$ cat config.mk
export PLATFORM = ihp-sg13g2
export DESIGN_NAME = if_fetch
export DESIGN_NICKNAME = d
export VERILOG_FILES = /design/src/rtl/if_fetch_pkg.sv /design/src/rtl/if_fetch_redirect_buf.sv /design/src/rtl/if_fetch.sv
export SDC_FILE = /design/constraint.sdc
export NUM_CORES = 1
export LEC_CHECK = 0
export BUFFER_PORTS_ARGS = -buffer_cell sg13g2_buf_2
export CAP_MARGIN = 0
export CORE_ASPECT_RATIO = 0.8
export CORE_MARGIN = 22
export CORE_UTILIZATION = 35
export DETAILED_ROUTE_END_ITERATION = 12
export GPL_ROUTABILITY_DRIVEN = 0
export GPL_TIMING_DRIVEN = 0
export SYNTH_ARGS = -nofsm -noshare
export SYNTH_HDL_FRONTEND = slang
export SYNTH_SLANG_ARGS = --single-unit
$ cat constraint.sdc
create_clock -name clk -period 1.7 [get_ports clk]
set_clock_uncertainty 0.2 [all_clocks]
set_input_delay 0.425 -clock clk [delete_from_list [all_inputs] [get_ports clk]]
set_output_delay 0.425 -clock clk [all_outputs]
set_load 0.03 [all_outputs]
$ cat src/rtl/if_fetch_pkg.sv
// Shared definitions for the instruction-fetch stage: reset/step defaults,
// the fetch FSM encoding, next-PC source tags and stall-vector bit indices.
package if_fetch_pkg;

    localparam logic [63:0] RESET_PC_DEF = 64'h0000_0000_8000_0000;
    localparam logic [63:0] PC_STEP_DEF  = 64'd4;

    // Bit positions inside the pipeline stall vector
    localparam int unsigned STALL_IF = 0;
    localparam int unsigned STALL_ID = 1;

    typedef enum logic [1:0] {
        BOOT = 2'd0,
        RUN  = 2'd1,
        HOLD = 2'd2
    } fetch_state_e;

    // Which rule produced next_pc this cycle
    typedef enum logic [2:0] {
        NPC_BOOT   = 3'd0,
        NPC_BRANCH = 3'd1,
        NPC_PARK   = 3'd2,
        NPC_PEND   = 3'd3,
        NPC_SEQ    = 3'd4,
        NPC_HOLD   = 3'd5
    } npc_sel_e;

    // SRAM returns 64-bit words; decode picks the half by pc[2]
    function automatic logic [63:0] dw_align(input logic [63:0] addr);
        return {addr[63:3], 3'b000};
    endfunction

endpackage

$ cat src/rtl/if_fetch_redirect_buf.sv
// if_redirect_buf: parks a redirect that arrives while IF is stalled and
// resolves the next-PC priority (branch > parked redirect > sequential > hold).
module if_redirect_buf
    import if_fetch_pkg::*;
#(
    parameter logic [63:0] PC_STEP = PC_STEP_DEF
) (
    input  logic        clk,
    input  logic        rst_n,
    input  logic        booting,
    input  logic        stall_if,
    input  logic        br_e,
    input  logic [63:0] br_addr,
    input  logic        fetch_acc,
    input  logic [63:0] cur_pc,
    output logic [63:0] next_pc,
    output npc_sel_e    npc_sel,
    output logic        pend_v
);

    logic        pend_v_q,    pend_v_d;
    logic [63:0] pend_addr_q, pend_addr_d;

    assign pend_v = pend_v_q;

    // Next-PC priority mux and pending-redirect bookkeeping
    always_comb begin
        pend_v_d    = pend_v_q;
        pend_addr_d = pend_addr_q;
        next_pc     = cur_pc;
        npc_sel     = NPC_HOLD;
        if (booting) begin
            // A redirect during the boot bubble is honoured directly
            npc_sel = NPC_BOOT;
            if (br_e) begin
                next_pc = br_addr;
            end
        end else if (br_e && !stall_if) begin
            next_pc  = br_addr;
            pend_v_d = 1'b0;
            npc_sel  = NPC_BRANCH;
        end else if (br_e) begin
            // Newest redirect wins: overwrite any earlier parked target
            pend_v_d    = 1'b1;
            pend_addr_d = br_addr;
            npc_sel     = NPC_PARK;
        end else if (pend_v_q && !stall_if) begin
            next_pc  = pend_addr_q;
            pend_v_d = 1'b0;
            npc_sel  = NPC_PEND;
        end else if (fetch_acc) begin
            next_pc = cur_pc + PC_STEP;
            npc_sel = NPC_SEQ;
        end
    end

    // Pending-redirect registers; reset discards any parked redirect
    always_ff @(posedge clk) begin
        if (!rst_n) begin
            pend_v_q    <= 1'b0;
            pend_addr_q <= '0;
        end else begin
            pend_v_q    <= pend_v_d;
            pend_addr_q <= pend_addr_d;
        end
    end

endmodule

$ cat src/rtl/if_fetch.sv
// if_fetch: IF stage of the RV64I pipeline. Owns the fetch PC, drives the
// instruction SRAM request/grant handshake and hands pc/pc_valid to decode.
// Optional build macro IF_MISALIGN_CHK_EN adds the fetch_misalign output and
// suppresses requests while the PC is not 4-byte aligned.
module if_fetch
    import if_fetch_pkg::*;
#(
    parameter logic [63:0] RESET_PC = RESET_PC_DEF,
    parameter logic [63:0] PC_STEP  = PC_STEP_DEF
) (
    input  logic        clk,
    input  logic        rst_n,
    input  logic [5:0]  stall,
    input  logic        br_e,
    input  logic [63:0] br_addr,
    output logic        stallreq_if,
    output logic        pc_valid,
    output logic [63:0] pc,
    output logic        inst_sram_req,
    input  logic        inst_sram_gnt,
    output logic [63:0] inst_sram_addr,
`ifdef IF_MISALIGN_CHK_EN
    output logic        fetch_misalign,
`endif
    output logic        inst_sram_we
);

    fetch_state_e state_q,    state_d;
    logic [63:0]  pc_q,       pc_d;
    logic         pc_valid_q, pc_valid_d;
    logic         misalign_q, misalign_d;

    logic         stall_if;
    logic         fetch_acc;
    logic         booting;
    logic [63:0]  next_pc;
    npc_sel_e     npc_sel;
    logic         pend_v;
    logic         unused_stall;

    assign stall_if     = stall[STALL_IF];
    assign unused_stall = &{1'b0, stall[5:1]};
    assign booting      = (state_q == BOOT);

    // Request and stall generation toward SRAM and the hazard unit
    always_comb begin
        inst_sram_req = pc_valid_q & ~booting & ~misalign_q;
        stallreq_if   = inst_sram_req & ~inst_sram_gnt;
        fetch_acc     = inst_sram_req & inst_sram_gnt & ~stall_if;
    end

    assign inst_sram_addr = dw_align(pc_q);
    assign inst_sram_we   = 1'b0;
    assign pc             = pc_q;
    assign pc_valid       = pc_valid_q;
`ifdef IF_MISALIGN_CHK_EN
    assign fetch_misalign = misalign_q;
`endif

    if_redirect_buf #(
        .PC_STEP (PC_STEP)
    ) u_rbuf (
        .clk       (clk),
        .rst_n     (rst_n),
        .booting   (booting),
        .stall_if  (stall_if),
        .br_e      (br_e),
        .br_addr   (br_addr),
        .fetch_acc (fetch_acc),
        .cur_pc    (pc_q),
        .next_pc   (next_pc),
        .npc_sel   (npc_sel),
        .pend_v    (pend_v)
    );

    // Next-state, next-PC and misalign flag for the fetch FSM
    always_comb begin
        pc_d       = next_pc;
        pc_valid_d = 1'b1;
        state_d    = state_q;
        if (booting) begin
            state_d = RUN;
        end else begin
            unique case (npc_sel)
                NPC_PARK: state_d = HOLD;
                NPC_HOLD: state_d = (stall_if || pend_v) ? HOLD : RUN;
                default:  state_d = RUN;
            endcase
        end
`ifdef IF_MISALIGN_CHK_EN
        // Registered alongside pc so it always describes the current pc
        misalign_d = pc_valid_d & (pc_d[1:0] != 2'b00);
`else
        misalign_d = 1'b0;
`endif
    end

    // Fetch FSM state and registered outputs
    always_ff @(posedge clk) begin
        if (!rst_n) begin
            state_q    <= BOOT;
            pc_q       <= RESET_PC;
            pc_valid_q <= 1'b0;
            misalign_q <= 1'b0;
        end else begin
            state_q    <= state_d;
            pc_q       <= pc_d;
            pc_valid_q <= pc_valid_d;
            misalign_q <= misalign_d;
        end
    end

endmodule

* Word-level counts from Yosys, hierarchy flattened
Cells that the tools add are included.
Word-level totals: register bits after elaboration 132, word-level logic and storage cells 49, bits of input ports 74, output and inout bits 132
Cells by class: reduce and logical (&&, ||, !) cells 11, add/subtract/negate cells 1, bitwise logic cells 9, muxes and demuxes 18, eq/ne operators 4
Operators with widths (number):
- $mux 64 | 6
- $add 64x3->64 const B | 1
- $mux 3 | 4
- $mux 1 | 6
- $reduce_and 3->1 | 2
- $not 1->1 | 5
- $and 1x1->1 | 4
- $pmux 2 s2 | 1
- $reduce_bool 4->1 | 1
- $eq 3x2->1 const B | 1
- $eq 3x3->1 const B | 1
- $ne 3x1->1 const B | 1
- $reduce_bool 3->1 | 1
- $logic_and 1x1->1 | 2
- $logic_not 2->1 | 1
- $mux 2 | 1
- $ne 2x2->1 const B | 1
- $reduce_and 2->1 | 1
- $reduce_or 2->1 | 1
- $logic_not 1->1 | 1
- $logic_or 1x1->1 | 1

* Logic depth before layout (Yosys ltp)
Gate-level depths: netlist of run 1.
depth after elaboration 13, mapped depth 10

* Hierarchy
From an unflattened synthesis of run 1, not the netlist that was laid out.
Unflattened totals: cells, all modules 1118, area, all modules 16655.1 µm²
Modules (own cells, without submodules):
- if_redirect_buf | cells each 898, instances 1, area an instance 12108.2 µm²
- if_fetch | cells each 220, instances 1, area an instance 4546.9 µm²

* Worst setup path before layout of run 1
No wires, ideal clock.
kind reg2reg, start reg pc_q[12] (netlist: pc[12]), end reg pc_q[63] (netlist: pc[63]), path buffers 4, clock period less this slack 1841 ps, arrival time 1513 ps, slack -141 ps, cell stages (with the launch flop) 11, required time 1372 ps, cell sequence dfrbpq_1 -> buf_4 -> nand3_1 -> buf_2 -> or4_2 -> buf_8 -> or4_1 -> buf_1 -> nor3_1 -> mux2_1 -> o21ai_1
Between the ends: cells in the longest elaborated chain, start to end 6
Ends and longest elaborated chain:
- start, declared | RTL line if_fetch.sv:29 | logic [63:0] pc_q, pc_d;
- start signal, assigned | RTL line if_fetch.sv:107 | pc_q <= pc_d;
- $add 64x3->64 | RTL line if_fetch_redirect_buf.sv:52 | next_pc = cur_pc + PC_STEP;
- $mux 64 | RTL line if_fetch_redirect_buf.sv:51 | end else if (fetch_acc) begin
- $mux 64 | RTL line if_fetch_redirect_buf.sv:47 | end else if (pend_v_q && !stall_if) begin
- $mux 64 | RTL line if_fetch_redirect_buf.sv:42 | end else if (br_e) begin
- $mux 64 | RTL line if_fetch_redirect_buf.sv:38 | end else if (br_e && !stall_if) begin
- $mux 64 | RTL line if_fetch_redirect_buf.sv:32 | if (booting) begin
Every way passes these cells. The select of a mux whose other input is x is not followed. A chain may end at the register's enable or synchronous reset.

* Worst setup path after layout of run 1
start reg pc_q[2] (netlist: pc[2]), end reg pc_q[49] (netlist: pc[49])
Same word-level chain as after synthesis.

==> results of run 1 <==
flip-flops by register name, summed over array words and instances (netlist names):
register            cells
state_q                 2
u_rbuf.pend_v           1
pc                     64
pc_valid                1
u_rbuf.pend_addr_q     64
path summary, 6_finish.rpt:
| check | startpoint | end | slack, ps | depth (start not counted) |
|---|---|---|---|---|
| worst max-delay path | pc[2]$_SDFFE_PN0P_ | pc[49]$_SDFFE_PN0P_ | -90 | 11 |
| worst min-delay path | br_addr[24] | u_rbuf.pend_addr_q[24]$_SDFFE_PN0P_ | 30 | 3 |
| worst max register to register | pc[2]$_SDFFE_PN0P_ | pc[49]$_SDFFE_PN0P_ | -90 | 11 |
| worst min register to register | u_rbuf.pend_addr_q[59]$_SDFFE_PN0P_ | u_rbuf.pend_addr_q[59]$_SDFFE_PN0P_ | 100 | 2 |
Yosys cell counts, types with 3 or more instances:
| library cell | count |
|---|---|
| a21o_1 | 21 |
| a21oi_1 | 122 |
| a221oi_1 | 21 |
| a22oi_1 | 5 |
| and2_1 | 15 |
| and3_1 | 33 |
| and4_1 | 10 |
| buf_1 | 147 |
| buf_2 | 6 |
| buf_4 | 4 |
| buf_8 | 5 |
| dfrbpq_1 | 132 |
| inv_1 | 30 |
| mux2_1 | 15 |
| nand2_1 | 118 |
| nand2b_1 | 71 |
| nand3_1 | 54 |
| nand3b_1 | 3 |
| nand4_1 | 24 |
| nor2_1 | 56 |
| nor2b_1 | 7 |
| nor3_1 | 43 |
| nor3_2 | 3 |
| nor4_1 | 12 |
| nor4_2 | 4 |
| o21ai_1 | 100 |
| or2_1 | 5 |
| or3_1 | 3 |
| or4_1 | 8 |
| xor2_1 | 4 |
cell families after synthesis:
group,Yosys count,synth area share
compound gates,270,0.174
xor+xnor,4,0.00380
buf+inv,192,0.0956
flops,132,0.423
mux,15,0.0178
other cells,2,0.000950
simple gates,472,0.285
worst max-delay path, delay by kind of cell (launching register included):
family / cells / cell delay [ps]
buffers and inverters: 5 / 470
flip-flops: 1 / 190
AO/OA/AOI/OAI: 1 / 80
AND/OR/NAND/NOR: 5 / 740
power by group through the flow:
stage | logic (mW) | clock network, mW | registers [mW]
2_1_floorplan | 0.738 | 0 | 4.71
3_3_place_gp | 1.39 | 0 | 4.64
3_5_place_dp | 1.48 | 0 | 4.64
4_1_cts | 1.60 | 4.06 | 4.61
5_1_grt | 1.84 | 4.22 | 4.62
6_report | 1.73 | 4.06 | 4.60
layer usage:
layer | GRT usage | vias to the layer above | wire (um)
Metal3 | 0.191 | 642 | 26200
Metal4 | 0.00765 | 35 | 4380
Metal5 | 0.00139 | - | 645
Metal2 | 0.241 | 4674 | 25000
Metal1 | - | 4923 | -
cell type report:
type                            count  share of cell area
Tie cell                          136              0.0441
Buffer                            149              0.0577
Multi-Input combinational cell    761               0.338
Inverter                           30             0.00730
Clock inverter                      4            0.000973
Clock buffer                       55              0.0692
Sequential cell                   132               0.293
Timing Repair Buffer              436               0.190
what timing repair did:
action,4_1_cts,5_1_grt
hold endpoints to repair,1,0
setup buffers,59,112
resized for setup,171,71
setup endpoints to repair,109,88
hold buffers,1,0
pin swaps,43,62
cloned,0,0
==> results.yml, run 1 <==
outcome:
  outcome: "finished with violations"
  violations: "max-fanout violations, negative setup slack"
cells_and_area:
  nNetsFinal: 1769
  seq_area_sq_um: 6550
  fillerInstances: 2585
  post-route-util: 0.518
  area_growth_pct: 46.4
  fin_cells: 1703
  insertedDiodeCount: 0
  final_common_cell: "buf_1"
  multiInputGateArea_sq_um: 7550
  final_layout_size_suffix_gt1_frac: 0.265
  fin_area_sq_um: 22400
  most-common-layout-cells: "buf_1 (274), buf_2 (245), tiehi (132), a21oi_1 (117), nand2_1 (115)"
detailed_routing:
  ant_nets: 0
  firstDrtPassIters: 5
  vias_per_cell: 6.03
  dr_total_vias: 10300
  drc: 0
  routedWlPerCell_um: 33.0
  wirelength_um: 56200
  drt_iter0_markers: 948
worst_setup_path:
  worstSetupPathType: "register to register"
  critPathMaxFanout: 8
  worst_ep_required_time_ps: 1750
  path_cells: "and3_1, buf_8, nand4_1, buf_2, buf_8, buf_1, nor3_2, and3_1, buf_1, a221oi_1, nor2b_1"
  startpoint_type: "register"
  cpMaxStageDelayCell: "and3_1"
  max_stage_delay_ps: 210
  endpoint_kind: "register"
  arrival_ps: 1840
global_routing:
  grt_max_degree: 17
  grt_usage: 0.109
  overflow: 0
  grt_pass1_vias: 9576
  grt_pass1_wl_um: 77200
  antenna_found_initial: 0
power_and_ir_drop:
  p_leak_nw: 1430
  peakVddDrop_v: 0.0192
  combPwrFrac: 0.166
  p_seq_frac: 0.443
  p_int_mw: 7.97
  p_per_area_nw_per_um2: 465
  switching_power_mw: 2.42
  p_total_mw: 10.4
  clock_power_share: 0.391
  p_sw_frac: 0.233
clock_network:
  cts.clk_slew.worst_paths_ps: 30
  clock_sinks: 132
  cts_root_buf: "buf_8"
  clockBufferDepth: 3
  htreeDepth: 5
  cts_tree: "built"
  clk_latency_ps: 370
  cts_inserted_buffers: 49
floorplanning:
  die-area_sq_um: 64100
  fp.dieW_um: 278
  coreArea_sq_um: 43200
  num_io_pins: 206
  rows: 49
  nWellTaps: 0
  initial_core_util: 0.354
  die_height_um: 231
yosys:
  syn_inst: 1087
  avgSynthCellArea_sq_um: 14.1
  synth.largest_area_cell: "dfrbpq_1"
  synth_cell_types: 36
  synth_ff_type: "dfrbpq_1"
  yosysTopAreaCellShare: 0.423
  yosysWarningCount: 1
  synth_area_leaders: "dfrbpq_1 (42%), a21oi_1 (7.2%), buf_1 (7.0%)"
  ys_ff_latch: 132
  seq_area_frac_synth: 0.423
  syn-cell-area_sq_um: 15300
job:
  maxCapViolations: 0
timing:
  period_needed_ps: 1790
  fin_setup_tns_ps: -582
  worst_slew_pin_slew_ps: 380
  final-setup-viol-count: 20
  finalHoldViolations: 0
  fmax_mhz: 559
  slew_headroom: 0.849
  rsz0062_at_grt: "yes"
  drv_fanout: 1
  finalCritPeriodShare: 1.05
  drv_slew: 0
  layout_setup_ws_ps: -90.0
  hold_slack_ps: 31.1
placed_design:
  dp_slack_ps: -993
  placed_cells: 1493
  port_buffers: 195
  hpwl_um: 42600
  placed_area_sq_um: 18700
min_path:
  min_path_type: "input port to register"
Power figures use the tool's default switching activity.
==> inputs of run 2 (changes only) <==
--- a/config.mk
+++ b/config.mk
@@ -5,6 +5,7 @@
 export SDC_FILE = /design/constraint.sdc
 export NUM_CORES = 1
 export LEC_CHECK = 0
+export ABC_AREA = 1
 export BUFFER_PORTS_ARGS = -buffer_cell sg13g2_buf_2
 export CAP_MARGIN = 0
 export CORE_ASPECT_RATIO = 0.8
==> results.yml, run 2 <==
power_and_ir_drop:
  combPwrFrac: 0.143
  clock_power_share: 0.397
  switching_power_mw: 2.25
  p_int_mw: 7.81
  peakVddDrop_v: 0.00948
  p_leak_nw: 1290
  p_per_area_nw_per_um2: 507
  p_sw_frac: 0.224
  p_seq_frac: 0.460
placed_design:
  dp_slack_ps: -1700
  port_buffers: 195
  placed_area_sq_um: 17100
  hpwl_um: 34500
clock_network:
  clockBufferDepth: 3
  cts_root_buf: "buf_8"
  cts_inserted_buffers: 49
  htreeDepth: 5
  cts_tree: "built"
  cts.clk_slew.worst_paths_ps: 30
  clock_sinks: 132
  clk_latency_ps: 370
timing:
  layout_setup_ws_ps: -1170
  final-setup-viol-count: 48
  slew_headroom: 0.845
  fmax_mhz: 349
  drv_fanout: 1
  finalHoldViolations: 0
  rsz0062_at_grt: "yes"
  worst_slew_pin_slew_ps: 389
  drv_slew: 0
  finalCritPeriodShare: 1.69
  period_needed_ps: 2870
  fin_setup_tns_ps: -39120
yosys:
  syn-cell-area_sq_um: 13900
  yosysMostFrequentCell: "inv_1"
  ys_ff_latch: 132
  seq_area_frac_synth: 0.466
  synth_area_leaders: "dfrbpq_1 (47%), a221oi_1 (8.0%), o21ai_1 (7.4%)"
  syn_inst: 996
  synth.largest_area_cell: "dfrbpq_1"
  synthTopCellsByCount: "inv_1 (163), dfrbpq_1 (132), buf_1 (127), o21ai_1 (113), a21oi_1 (107)"
  synth_ff_type: "dfrbpq_1"
  synth_cell_types: 29
  yosysTopAreaCellShare: 0.466
  avgSynthCellArea_sq_um: 13.9
  yosysWarningCount: 1
global_routing:
  antenna_found_initial: 0
  grt_pass1_wl_um: 63900
  grt_usage: 0.0966
  overflow: 0
  grt_pass1_vias: 8562
  grt_max_degree: 17
floorplanning:
  coreArea_sq_um: 38600
  fp.dieW_um: 267
  die_height_um: 222
  num_io_pins: 206
  nWellTaps: 0
  initial_core_util: 0.359
  die-area_sq_um: 59200
  rows: 46
worst_setup_path:
  worst_ep_required_time_ps: 1750
  critPathMaxFanout: 4
  startpoint_type: "register"
  worstSetupPathType: "register to register"
  arrival_ps: 2920
  endpoint_kind: "register"
cells_and_area:
  insertedDiodeCount: 0
  final_layout_size_suffix_gt1_frac: 0.255
  nNetsFinal: 1582
  fin_area_sq_um: 19800
  post-route-util: 0.513
  most-common-layout-cells: "buf_2 (225), buf_1 (202), inv_1 (153), tiehi (132), dfrbpq_1 (128)"
  area_growth_pct: 43.1
  final_common_cell: "buf_2"
detailed_routing:
  dr_total_vias: 8545
  routedWlPerCell_um: 29.4
  firstDrtPassIters: 4
  drt_iter0_markers: 499
  drc: 0
  wirelength_um: 44400
  vias_per_cell: 5.66
  ant_nets: 0
outcome:
  violations: "max-fanout violations, negative setup slack"
  outcome: "finished with violations"
job:
  maxCapViolations: 0
min_path:
  min_path_type: "input port to register"
## run 2: cell count changes after synthesis, sizes merged, moves of 14 or more
cell,previous run,this run
inv,30,164
nand2b,71,10
a221oi,21,76
buf,162,128
and3,33,0
nand2,118,87
nor3,46,21
a21o,21,1
mux2,15,0
a21oi,123,109
and2,15,1
nand4,24,10
## run 2: final timing paths
check	startpoint	end	slack, ps	cells after the start
worst min register to register	u_rbuf.pend_addr_q[61]$_SDFFE_PN0P_	u_rbuf.pend_addr_q[61]$_SDFFE_PN0P_	90	2
worst max-delay path	pc[3]$_SDFFE_PN0P_	pc[53]$_SDFFE_PN0P_	-1170	22
worst max register to register	pc[3]$_SDFFE_PN0P_	pc[53]$_SDFFE_PN0P_	-1170	22
worst min-delay path	br_addr[24]	u_rbuf.pend_addr_q[24]$_SDFFE_PN0P_	70	3
## run 2: power groups by stage
stage / clock [mW] / sequential [mW] / combinational (mW)
after global placement: 0 / 4.66 / 1.23
after floorplan: 0 / 4.74 / 0.652
after global routing: 4.15 / 4.65 / 1.55
final: 3.99 / 4.63 / 1.44
after detailed placement: 0 / 4.67 / 1.30
after CTS: 4.01 / 4.63 / 1.35
## run 2: cell families (layout without fill, tap and decap cells)
| group | Yosys count | in the layout | share of synthesized area |
|---|---|---|---|
| AO/OA/AOI/OAI | 317 | 317 | 0.241 |
| buffers and inverters | 292 | 673 | 0.132 |
| AND/OR/NAND/NOR | 242 | 242 | 0.148 |
| flip-flops | 132 | 132 | 0.466 |
| XOR/XNOR | 11 | 11 | 0.0115 |
| other | 2 | 136 | 0.00105 |
## run 2: worst max-delay path, cell delays in order, from the launching register on
cell and delay, ps:
dfrbpq_2 190, nand2_2 60, nor3_2 90, nand4_1 150
nor3_2 140, nand4_1 180, nor3_2 140, nand4_1 160
buf_1 110, nor3_2 120, nand4_1 120, buf_2 110
nor3_2 130, buf_2 130, nand2_2 70, nor2_2 90
nand3_1 110, buf_2 120, nor2_2 80, nand2_2 70
nand2_2 30, nand3_1 80, a21oi_1 80
## run 2: through the flow
stage / hold WS, ps / power [mW] / cells
2_1_floorplan: 66.2 / 5.39 / 1130
3_3_place_gp: 75.7 / 5.89 / 1325
3_5_place_dp: 78.6 / 5.97 / 1385
4_1_cts: 43.6 / 9.99 / 1483
5_1_grt: 43.7 / 10.4 / 1511
6_report: 67.8 / 10.1 / 1511
## run 2: cell type report
cell class	count	area, sq um
fillers	2279	18800
repair buffers	327	3060
inverters	164	945
plain buffers	128	1090
multi-input cells	570	5760
flip-flops and latches	132	6470
clock inverters	4	21.8
clock buffers	50	1510
tie cells	136	987
## run 2: routing by layer
layer | vias to the layer above | GRT usage | wire length, um
Metal3 | 307 | 0.173 | 21700
Metal4 | 2 | 0.00404 | 2050
Metal5 | - | 0 | 6
Metal2 | 3881 | 0.214 | 20700
Metal1 | 4355 | - | -
## run 2: repair_timing
item | in CTS | in global routing
setup endpoints to repair | 114 | 108
setup buffers | 45 | 47
gates resized for setup | 64 | 86
endpoints found under the hold margin | 1 | 0
hold buffers | 1 | 0
pin swaps | 21 | 58
==> inputs of run 3 (changes only) <==
--- a/config.mk
+++ b/config.mk
@@ -11,9 +11,10 @@
 export CORE_ASPECT_RATIO = 0.8
 export CORE_MARGIN = 22
 export CORE_UTILIZATION = 35
+export CTS_BUF_LIST = sg13g2_buf_8
 export DETAILED_ROUTE_END_ITERATION = 12
 export GPL_ROUTABILITY_DRIVEN = 0
-export GPL_TIMING_DRIVEN = 0
+export SETUP_SLACK_MARGIN = 0.1
 export SYNTH_ARGS = -nofsm -noshare
 export SYNTH_HDL_FRONTEND = slang
 export SYNTH_SLANG_ARGS = --single-unit
==> results.yml, run 3 (same netlist as run 2, synthesis figures left out) <==
detailed_routing:
  drc: 0
  dr_total_vias: 8144
  drt_iter0_markers: 423
  firstDrtPassIters: 4
  ant_nets: 0
  vias_per_cell: 5.37
  routedWlPerCell_um: 25.1
  wirelength_um: 38100
placed_design:
  port_buffers: 196
  dp_slack_ps: -940
  placed_cells: 1437
  placed_area_sq_um: 18100
  hpwl_um: 30700
cells_and_area:
  nNetsFinal: 1586
  area_growth_pct: 41.4
  fin_cells: 1517
  fin_area_sq_um: 19600
  seq_area_sq_um: 6470
  final_layout_size_suffix_gt1_frac: 0.252
  fillerInstances: 2344
  multiInputGateArea_sq_um: 5680
  most-common-layout-cells: "buf_2 (234), buf_1 (182), inv_1 (164), tiehi (132), dfrbpq_1 (128)"
  insertedDiodeCount: 0
  final_common_cell: "buf_2"
timing:
  finalCritPeriodShare: 1.55
  fmax_mhz: 379
  final-setup-viol-count: 47
  rsz0062_at_grt: "yes"
  period_needed_ps: 2640
  layout_setup_ws_ps: -941
  worst_slew_pin_slew_ps: 283
  slew_headroom: 0.887
  drv_fanout: 1
  drv_slew: 0
  finalHoldViolations: 0
global_routing:
  grt_max_degree: 17
  grt_usage: 0.0843
  antenna_found_initial: 0
  grt_pass1_wl_um: 57700
  overflow: 0
  grt_pass1_vias: 8462
clock_network:
  clk_latency_ps: 310
  clockBufferDepth: 3
  cts_tree: "built"
  cts_inserted_buffers: 49
  cts.clk_slew.worst_paths_ps: 20
  clock_sinks: 132
  cts_root_buf: "buf_8"
  htreeDepth: 5
floorplanning:
  die_height_um: 222
  coreArea_sq_um: 38600
  rows: 46
  die-area_sq_um: 59200
  nWellTaps: 0
  fp.dieW_um: 267
  num_io_pins: 206
  initial_core_util: 0.359
worst_setup_path:
  reg2reg_setup_slack_ps: -940
  worst_ep_required_time_ps: 1680
  startpoint_type: "register"
  critPathMaxFanout: 5
  endpoint_kind: "register"
  worstSetupPathType: "register to register"
  arrival_ps: 2620
power_and_ir_drop:
  p_per_area_nw_per_um2: 471
  p_leak_nw: 1290
  peakVddDrop_v: 0.0128
job:
  maxCapViolations: 0
outcome:
  outcome: "finished with violations"
  violations: "max-fanout violations, negative setup slack"
min_path:
  min_path_type: "register to register"
-- run 3: cell count changes in the layout (fill, tap and decap cells not counted), sizes merged --
cell | previous run | this run
buf | 504 | 508
dlygate4sd3 | 1 | 0
inv | 168 | 171
-- run 3: area by class of cell --
class	count	share of cell area
clock buffers	49	0.0589
multi-input cells	570	0.290
repair buffers	459	0.223
tie cells	136	0.0503
flip-flops and latches	132	0.330
inverters	164	0.0462
clock inverters	7	0.00194
-- run 3: stage by stage --
| stage | hold slack [ps] | utilization | TNS [ps] | power, mW |
|---|---|---|---|---|
| 2_1_floorplan | 66.2 | - | -27520 | 5.40 |
| 4_1_cts | 87.0 | 0.504 | -29190 | 9.26 |
| 3_3_place_gp | 74.6 | 0.468 | -27840 | 6.00 |
| 6_report | 84.4 | 0.507 | -29710 | 9.24 |
| 5_1_grt | 99.5 | 0.507 | -40520 | 9.57 |
| 3_5_place_dp | 79.7 | 0.468 | -30540 | 6.02 |
-- run 3: final timing paths --
check | cells after the start | endpoint | startpoint
worst min-delay path | 2 | u_rbuf.pend_addr_q[3]$_SDFFE_PN0P_ | u_rbuf.pend_addr_q[3]$_SDFFE_PN0P_
worst min register to register | 2 | u_rbuf.pend_addr_q[3]$_SDFFE_PN0P_ | u_rbuf.pend_addr_q[3]$_SDFFE_PN0P_
worst max-delay path | 19 | pc[60]$_SDFFE_PN0P_ | pc[3]$_SDFFE_PN0P_
worst max register to register | 19 | pc[60]$_SDFFE_PN0P_ | pc[3]$_SDFFE_PN0P_
-- run 3: timing repair --
item	4_1_cts	5_1_grt
pin swaps	7	15
resized for setup	20	23
hold buffers	0	0
endpoints found under the setup margin	50	75
setup buffers	16	8
-- run 3: worst max-delay path: stages (launching register included) --
cell and delay (ps):
dfrbpq_2 180, nand2_2 60, nor3_2 80, nand4_1 160, nor3_2 120, nand4_1 160
nor3_2 110, nand4_1 180, nor3_2 130, nand4_1 110, buf_2 110, nor3_2 130
nand3_1 170, nor2_2 110, nand2_2 70, nor2_2 130, buf_1 110, nand3_1 70
nand3_1 60, a21oi_2 50
-- run 3: where the power goes --
part	internal, mW	switching, mW	total [mW]
Combinational	0.526	0.901	1.43
Sequential	4.49	0.0918	4.58
Clock	2.12	1.11	3.23
-- run 3: layer usage --
| metal | up-vias | routed length (um) | GRT usage |
|---|---|---|---|
| Metal2 | 3654 | 19700 | 0.199 |
| Metal1 | 4370 | - | - |
| Metal4 | 0 | 542 | 0 |
| Metal3 | 120 | 17900 | 0.145 |
| Metal5 | - | 0 | 0 |
